<file path="src/rtl/logic_sweep_pkg.sv">
// Shared types and helpers for the logic sweep self-test sequencer.
// Holds FSM encoding, last vector index and the golden F function.
package logic_sweep_pkg;

  typedef enum logic [1:0] {
    IDLE   = 2'd0,
    SETTLE = 2'd1,
    CHECK  = 2'd2,
    DONE   = 2'd3
  } state_t;

  localparam logic [2:0] VEC_LAST = 3'd7;

  function automatic logic golden_f(
    input logic a,
    input logic b,
    input logic c
  );
    return (a & ~b) | (b & c);
  endfunction

endpackage

</file>
<file path="src/rtl/sweep_edge_det.sv">
// Registers start and emits a one-cycle pulse on its rising edge.
// Ports: clk, rst_n (async low), start in, rise out (combinational pulse).
module sweep_edge_det (
  input  logic clk,
  input  logic rst_n,
  input  logic start,
  output logic rise
);

  logic start_q;

  always_ff @(posedge clk or negedge rst_n) begin
    if (!rst_n) start_q <= 1'b0;
    else        start_q <= start;
  end

  assign rise = start & ~start_q;

endmodule

</file>
<file path="src/rtl/logic_sweep_ctrl.sv">
// Sweeps A/B/C through all 8 vectors and checks three F implementations.
// Ports: clk, rst_n, start, abort, f_* in; a/b/c, status and results out.
module logic_sweep_ctrl
  import logic_sweep_pkg::*;
#(
  parameter int SETTLE_CYCLES = 4,
  parameter int CNT_W         = 8
) (
  input  logic       clk,
  input  logic       rst_n,
  input  logic       start,
  input  logic       abort,
  input  logic       f_struct,
  input  logic       f_func,
  input  logic       f_behav,
  output logic       a,
  output logic       b,
  output logic       c,
  output logic       busy,
  output logic       done,
  output logic       pass,
  output logic [3:0] err_count,
  output logic [2:0] fail_mask,
  output logic [2:0] first_fail_vec,
  output logic       first_fail_valid
);

  localparam logic [CNT_W-1:0] CNT_LAST =
    CNT_W'(SETTLE_CYCLES - 1);

  state_t           state;
  state_t           nxt;
  logic [2:0]       vec;
  logic [CNT_W-1:0] cnt;
  logic             start_edge;
  logic             g;
  logic [2:0]       m;
  logic             hit;
  logic [3:0]       err_nxt;

  sweep_edge_det u_edge (
    .clk   (clk),
    .rst_n (rst_n),
    .start (start),
    .rise  (start_edge)
  );

  assign {a, b, c} = vec;

  always_ff @(posedge clk or negedge rst_n) begin
    if (!rst_n) state <= IDLE;
    else        state <= nxt;
  end

  always_comb begin
    nxt = state;
    if (abort) begin
      nxt = IDLE;
    end else begin
      case (state)
        IDLE, DONE: if (start_edge) nxt = SETTLE;
        SETTLE: if (cnt == CNT_LAST) nxt = CHECK;
        CHECK: nxt = (vec == VEC_LAST) ? DONE : SETTLE;
        default: nxt = IDLE;
      endcase
    end
  end

  // Mismatch vector is only meaningful in CHECK; hit gates it.
  always_comb begin
    g       = golden_f(vec[2], vec[1], vec[0]);
    m       = {f_behav, f_func, f_struct} ^ {3{g}};
    hit     = (state == CHECK) && (|m);
    err_nxt = err_count + {3'b000, hit};
  end

  always_ff @(posedge clk or negedge rst_n) begin
    if (!rst_n) begin
      vec              <= 3'd0;
      cnt              <= '0;
      busy             <= 1'b0;
      done             <= 1'b0;
      pass             <= 1'b0;
      err_count        <= 4'd0;
      fail_mask        <= 3'd0;
      first_fail_vec   <= 3'd0;
      first_fail_valid <= 1'b0;
    end else if (abort) begin
      // Partial results are kept for inspection.
      vec  <= 3'd0;
      cnt  <= '0;
      busy <= 1'b0;
      done <= 1'b0;
      pass <= 1'b0;
    end else begin
      case (state)
        IDLE, DONE: begin
          if (start_edge) begin
            vec              <= 3'd0;
            cnt              <= '0;
            busy             <= 1'b1;
            done             <= 1'b0;
            pass             <= 1'b0;
            err_count        <= 4'd0;
            fail_mask        <= 3'd0;
            first_fail_vec   <= 3'd0;
            first_fail_valid <= 1'b0;
          end
        end
        SETTLE: cnt <= cnt + 1'b1;
        CHECK: begin
          fail_mask <= fail_mask | m;
          err_count <= err_nxt;
          if (hit && !first_fail_valid) begin
            first_fail_vec   <= vec;
            first_fail_valid <= 1'b1;
          end
          if (vec == VEC_LAST) begin
            busy <= 1'b0;
            done <= 1'b1;
            pass <= (err_nxt == 4'd0);
          end else begin
            vec <= vec + 3'd1;
            cnt <= '0;
          end
        end
        default: ;
      endcase
    end
  end

endmodule

</file>
<file path="config.mk">
export PLATFORM = asap7
export DESIGN_NAME = logic_sweep_ctrl
export DESIGN_NICKNAME = d
export VERILOG_FILES = /design/src/rtl/logic_sweep_pkg.sv /design/src/rtl/sweep_edge_det.sv /design/src/rtl/logic_sweep_ctrl.sv
export SDC_FILE = /design/constraint.sdc
export NUM_CORES = 1
export LEC_CHECK = 0
export BUFFER_PORTS_ARGS = -buffer_cell BUFx2_ASAP7_75t_R
export CORE_AREA = 1.5 1.5 10.4 8
export CORNER = BC
export CTS_BUF_LIST = BUFx4_ASAP7_75t_R
export DETAILED_ROUTE_END_ITERATION = 8
export DIE_AREA = 0 0 11.9 9.5
export SLEW_MARGIN = 20
export SYNTH_ARGS = -nofsm -noshare
export SYNTH_HDL_FRONTEND = slang
export SYNTH_HIERARCHICAL = 1
export SYNTH_MINIMUM_KEEP_SIZE = 0
export SYNTH_SLANG_ARGS = --single-unit
</file>
<file path="constraint.sdc">
# times in ps, capacitances in fF
create_clock -name clk -period 510 [get_ports clk]
set_input_delay 25.5 -clock clk [delete_from_list [all_inputs] [get_ports clk]]
set_output_delay 25.5 -clock clk [all_outputs]
set_load 0.5 [all_outputs]
</file>
==> results.sh, run 1 <==
export IMPL_powerDensity_mw_per_mm2=8493
export IMPL_synth_area_leader_cell="DFFASRHQNx1"
export IMPL_setup_violations=0
export IMPL_design_area_um2=28.17
export IMPL_synth_top_area_share=0.4396
export IMPL_cts_max_level=1
export IMPL_fin_crit_ps=224.6
export IMPL_path_clk_slew_ps=22
export IMPL_crit_arrival_ps=255
export IMPL_synth_area_um2=24.14
export IMPL_cp_slowest_cell="DFFASRHQNx1"
export IMPL_m2Wirelength_um=198
export IMPL_cts_resized=0
export IMPL_async_flop_share=1.000
export IMPL_grt_pass1_wl_um=715
export IMPL_core_area_um2=55.00
export IMPL_netlist_instances=167
export IMPL_cp_top_family="simple AND/OR/NAND/NOR gates"
export IMPL_postCtsSetupRepairBufs=0
export IMPL_routed_wl_m3_um=196
export IMPL_crit_path_end="vec[1]"
export IMPL_fin_worst_hold_slack_ps=6.196
export IMPL_drv_cap=0
export IMPL_clk_path_buf_depth=2
export IMPL_r2r_slack_ps=285
export IMPL_rr_endpoint="vec[1]"
export IMPL_ys_warn_count=33
export IMPL_n_fill_cell=294
export IMPL_cts_made_buffers=3
export IMPL_min_path_type="in2async"
export IMPL_firstDrtPassIters=3
export IMPL_critPathKind="reg2reg"
export IMPL_clock_skew_ps=3.308
export IMPL_cp_required_ps=540
export IMPL_io_buffer_count=23
export IMPL_start_util=0.4390
export IMPL_die_area_um2=113.1
export IMPL_grt_use_total=0.04946
export IMPL_antenna_cells=0
export IMPL_reg2reg_depth=5
export IMPL_grt_remaining_overflow=0
export IMPL_holdBufCountCts=3
export IMPL_crit_chain="OR4x1, OR3x1, OAI21x1, OR2x2, AO21x2"
export IMPL_synth_commonest_cells="DFFASRHQNx1 (28), INVx1 (28), OA21x2 (14), AND3x1 (8), NOR2x1 (8)"
export IMPL_timing_rr_start="vec[1]"
export IMPL_crit_start="vec[1]"
export IMPL_fin_nets=225
export IMPL_rows=23
export IMPL_gp_congestion=0.5292
export IMPL_die_x_um=11.90
export IMPL_wl_um=442
export IMPL_ys_flop_type="DFFASRHQNx1"
export IMPL_avgSynthCellArea_um2=0.1446
export IMPL_hpwl_um=350.6
export IMPL_worst_setup_path_end_kind="register"
export IMPL_drc=0
export IMPL_fin_crit_sh=0.4404
export IMPL_p_leak_nw=13.34
export IMPL_path_depth=5
export IMPL_place_area_um2=27.59
export IMPL_drive_above_1_share=0.3364
export IMPL_slew_headroom=0.7209
export IMPL_tns_ps=0
export IMPL_status="completed"
export IMPL_drt_iter0_markers=33
export IMPL_route_m4_wl_um=34
export IMPL_drv_slew=0
export IMPL_rsz0062_at_grt="false"
export IMPL_cts_root_buf="BUFx4"
export IMPL_clk_latency_ps=42
export IMPL_ys_seq_area_frac=0.4396
export IMPL_grt_max_degree=29
export IMPL_via_per_inst=6.084
export IMPL_path_max_fanout=10
export IMPL_max_slew_worst_pin_slew_ps=89.32
export IMPL_ys_ff_latch=28
export IMPL_ant_nets=0
export IMPL_die_h_um=9.500
export IMPL_drt_wirelength_per_cell_um=1.681
export IMPL_cts_num_sinks=28
export IMPL_dr_total_vias=1600
export IMPL_area_delta_synth_final_pct=16.67
export IMPL_synth_cell_type_count=37
export IMPL_synth_area_leaders="DFFASRHQNx1 (44%), OA21x2 (5.9%), INVx1 (5.1%)"
export IMPL_grt_pass1_vias=1465
export IMPL_io_pins=24
export IMPL_hold_viol=0
export IMPL_worstSetupStartpointType="register"
export IMPL_cts_tree="done"
export IMPL_ir_drop_mv=3.013
export IMPL_critical_path_buf_inv_count=0
export IMPL_slowest_delay_ps=73
export IMPL_fmax_mhz=4453
logic make-up after synthesis:
| kind of cell | after synthesis | synth area share |
|---|---|---|
| other | 2 | 0.003623 |
| AOI/OAI and AO/OA | 41 | 0.2011 |
| xor gates and xnor gates | 7 | 0.04771 |
| adders and majority gates | 1 | 0.005435 |
| and+or+nand+nor | 53 | 0.2198 |
| DFF | 28 | 0.4396 |
| buffers and inverters | 35 | 0.08273 |
cells in the final DEF, fill, tap and decap left out, drive strengths merged, types with 3 or more instances in the layout:
cell       netlist  layout
INV             29      30
AND2             8       8
AND3             9       9
XNOR2            6       6
OR3              6       6
DFFASRHQN       28      28
TIEHI            2      28
NOR2             8       8
OAI22            4       4
AOI211           3       3
OAI21            7       7
AOI21            4       4
OA21            14      14
BUF              6      29
AND4             9       9
AO21             6       6
NAND2            6       6
state kept, by name, indices dropped and copies added (netlist names):
name and count:
state 2, vec 3, done 1, u_edge/start_q 1
fail_mask 3, first_fail_vec 3, busy 1, cnt 8
pass 1, err_count 4, first_fail_valid 1
worst min-delay path by stage:
| stage | from | end | slack [ps] | depth (start not counted) |
|---|---|---|---|---|
| after global placement | start | u_edge/start_q | 28 | 1 |
| after floorplan | rst_n | busy | 9 | 0 |
| after CTS | start | u_edge/start_q | 5 | 3 |
| after detailed placement | start | u_edge/start_q | 28 | 1 |
| final | rst_n | state[1] | 6 | 2 |
| after global routing | start | u_edge/start_q | 5 | 3 |
through the flow:
| stage | power (W) | worst slack (ps) | instances | util |
|---|---|---|---|---|
| global route | 0.0002495 | 280.1 | 263 | 0.5122 |
| finish | 0.0002392 | 285.4 | 263 | 0.5122 |
| CTS | 0.0002416 | 285.9 | 263 | 0.5122 |
| global placement | 0.0002009 | 290.2 | 256 | 0.5016 |
| floorplan | 0.0001822 | 321.5 | 193 | - |
| detailed placement | 0.0002017 | 287.4 | 256 | 0.5016 |
worst reg2reg max path, stage by stage (launching register included):
cell and delay [ps]:
DFFASRHQNx1 73, OR4x1 36, OR3x1 43, OAI21x1 26, OR2x2 23, AO21x2 15
layer usage:
layer | part of all wire | track usage
M4 | 0.077 | 0.02119
M7 | 0 | 0
M2 | 0.45 | 0.1263
M3 | 0.44 | 0.08694
M5 | 0.025 | 0.007491
M6 | 0 | 0
report_power, final:
| part | total (W) | internal [W] | switching, W |
|---|---|---|---|
| sequential | 0.000101 | 0.0000805 | 0.0000202 |
| combinational | 0.0000987 | 0.0000500 | 0.0000487 |
| clock | 0.0000398 | 0.0000149 | 0.0000248 |
final cells by class:
type	count	area, µm²	area share
Multi-Input combinational cell	102	11.45	0.4063
Sequential cell	28	10.61	0.3768
Timing Repair Buffer	26	1.895	0.06729
Tap cell	46	1.341	0.04762
Inverter	29	1.283	0.04555
Tie cell	28	1.225	0.04348
Clock buffer	3	0.3062	0.01087
Clock inverter	1	0.05832	0.002070
(Power assumes the default switching activity.)
==> run 2: changes to the inputs <==
--- a/config.mk
+++ b/config.mk
@@ -11,6 +11,7 @@
 export CTS_BUF_LIST = BUFx4_ASAP7_75t_R
 export DETAILED_ROUTE_END_ITERATION = 8
 export DIE_AREA = 0 0 11.9 9.5
+export PLACE_DENSITY = 0.67
 export SLEW_MARGIN = 20
 export SYNTH_ARGS = -nofsm -noshare
 export SYNTH_HDL_FRONTEND = slang
==> constraint.sdc (replaced) <==
# times in ps, capacitances in fF
create_clock -name clk -period 190 [get_ports clk]
set_input_delay 9.5 -clock clk [delete_from_list [all_inputs] [get_ports clk]]
set_output_delay 9.5 -clock clk [all_outputs]
set_load 0.5 [all_outputs]
==> run 2 against run 1 <==
Final cell count increased by 8.0%. Highest routed layer unchanged. Largest power group is now combinational logic. Count of clock-buffer cells in the layout unchanged. First-iteration DRC count decreased by 18%. Critical endpoint is now err_count[3]. Non-clock buffer count increased by 21. Critical path depth increased by 1. Power rose to 2.8 times the previous value. Worst hold slack got worse by 5.1 ps. Combinational power grew to 3.1 times the previous value. Core utilization increased by 3.6 points. Sequential power increased to 2.6 times the previous value. Maximum frequency grew 20%. Sequential cell count stayed put.
==> results.sh, run 2 (synthesis results as in run 1) <==
export IMPL_clock_skew_ps=3.360
export IMPL_fin_nets=246
export IMPL_rsz0062_at_grt="true"
export IMPL_finalPower_w=0.0006791
export IMPL_worstSetupStartpointType="register"
export IMPL_grt_remaining_overflow=0
export IMPL_grt_use_total=0.05060
export IMPL_start_util=0.4390
export IMPL_clk_latency_ps=43
export IMPL_clk_path_buf_depth=2
export IMPL_drv_slew=0
export IMPL_hpwl_um=361.5
export IMPL_drt_iter0_markers=27
export IMPL_min_path_type="in2async"
export IMPL_use_m3=0.08861
export IMPL_grt_max_degree=29
export IMPL_powerDensity_mw_per_mm2=22550
export IMPL_path_clk_slew_ps=23
export IMPL_cts_tree="done"
export IMPL_grt_pass1_vias=1546
export IMPL_cp_slowest_cell="DFFASRHQNx1"
export IMPL_fmax_mhz=5329
export IMPL_mostFrequentLayoutCells="INVx1 (28), DFFASRHQNx1 (28), TIEHIx1 (28), BUFx2 (28), BUFx3 (17)"
export IMPL_die_h_um=9.500
export IMPL_fin_worst_hold_slack_ps=1.075
export IMPL_cts_made_buffers=3
export IMPL_grt_pass1_wl_um=730
export IMPL_top_regs="cnt: 8 flops, err_count: 4 flops"
export IMPL_core_area_um2=55.00
export IMPL_dr_total_vias=1704
export IMPL_cts_max_level=1
export IMPL_area_delta_synth_final_pct=24.76
export IMPL_firstDrtPassIters=3
export IMPL_cts_num_sinks=28
export IMPL_use_m4=0.01940
export IMPL_die_x_um=11.90
export IMPL_gp_congestion=0.5225
export IMPL_slowest_delay_ps=51
export IMPL_seq_area_um2=10.61
export IMPL_io_buffer_count=23
export IMPL_slew_headroom=0.7228
export IMPL_drv_cap=0
export IMPL_busiest_layer="M2"
export IMPL_setup_violations=0
export IMPL_hold_viol=0
export IMPL_io_pins=24
export IMPL_drt_wirelength_per_cell_um=1.637
export IMPL_m2_usage=0.1274
export IMPL_antenna_cells=0
export IMPL_rows=23
export IMPL_drive_above_1_share=0.3992
export IMPL_crit_chain="BUFx6f, NAND2x2, OA211x2, AOI211x1, AND4x2, OR3x2"
export IMPL_critPathKind="reg2reg"
export IMPL_cp_required_ps=220
export IMPL_largest_reg_flops=8
export IMPL_crit_arrival_ps=218
export IMPL_worst_setup_path_end_kind="register"
export IMPL_die_area_um2=113.1
export IMPL_p_leak_nw=16.10
export IMPL_fin_crit_sh=0.9876
export IMPL_fin_crit_ps=187.7
export IMPL_max_slew_worst_pin_slew_ps=88.72
export IMPL_status="completed"
export IMPL_wl_um=465
export IMPL_path_max_fanout=6
export IMPL_ir_drop_mv=8.219
export IMPL_n_fill_cell=341
export IMPL_ant_nets=0
export IMPL_via_per_inst=6.000
export IMPL_drc=0
export IMPL_top_register="cnt"
export IMPL_cts_root_buf="BUFx4"
export IMPL_multi_input_area_um2=11.46
==> run 2: worst paths after layout <==
check                       start              to  slack (ps)  cells past startpoint
setup / recovery           vec[1]    err_count[3]           2                      6
setup reg to reg           vec[1]    err_count[3]           2                      6
hold / removal              rst_n          cnt[0]           1                      3
min in group clk            start  u_edge/start_q           1                      4
max in group asynchronous   rst_n            busy         171                      3
hold reg to reg              done            done          39                      1
==> run 2: through the flow <==
stage          TNS, ps  setup slack (ps)  utilization  std cells  instance area [µm²]
6_report             0             2.349       0.5477        284                30.12
3_5_place_dp    -2.978            -1.132       0.5292        272                29.10
2_1_floorplan        0             1.469            -        193                25.28
5_1_grt         -4.311            -3.056       0.5477        284                30.12
3_3_place_gp         0            0.9337       0.5292        272                29.10
4_1_cts              0            0.2307       0.5459        283                30.02
==> run 2: cell type report <==
| class | instances | area share |
|---|---|---|
| multi-input combinational | 102 | 0.3804 |
| sequential | 28 | 0.3524 |
| timing repair buffer | 47 | 0.1268 |
| tap | 46 | 0.04453 |
| inverter | 29 | 0.04259 |
| tie | 28 | 0.04066 |
| clock buffer | 3 | 0.01016 |
| clock inverter | 1 | 0.002420 |
==> run 2: layer usage <==
layer / vias to the layer above / wire [µm]
M7: - / 0
M6: 0 / 0
M1: 668 / -
M3: 74 / 203
M4: 17 / 36
M2: 945 / 211
M5: 0 / 14
==> run 2: power by group <==
part | switching, W | internal, W | total, W
logic | 0.000146 | 0.000158 | 0.000305
registers | 0.0000465 | 0.000216 | 0.000263
clock network | 0.0000706 | 0.0000413 | 0.000112
==> run 2: worst max-delay path, delay by kind of cell (launching register included) <==
family          cells  cell delay, ps
simple gates        3              49
compound gates      2              59
buf+inv             1              17
flops               1              51
==> run 2: timing repair <==
item | CTS | global route
setup buffers | 2 | 1
resized for setup | 0 | 1
endpoints found under the setup margin | 5 | 8
endpoints found under the hold margin | 29 | 0
pin swaps | 2 | 4
hold buffers | 5 | 0
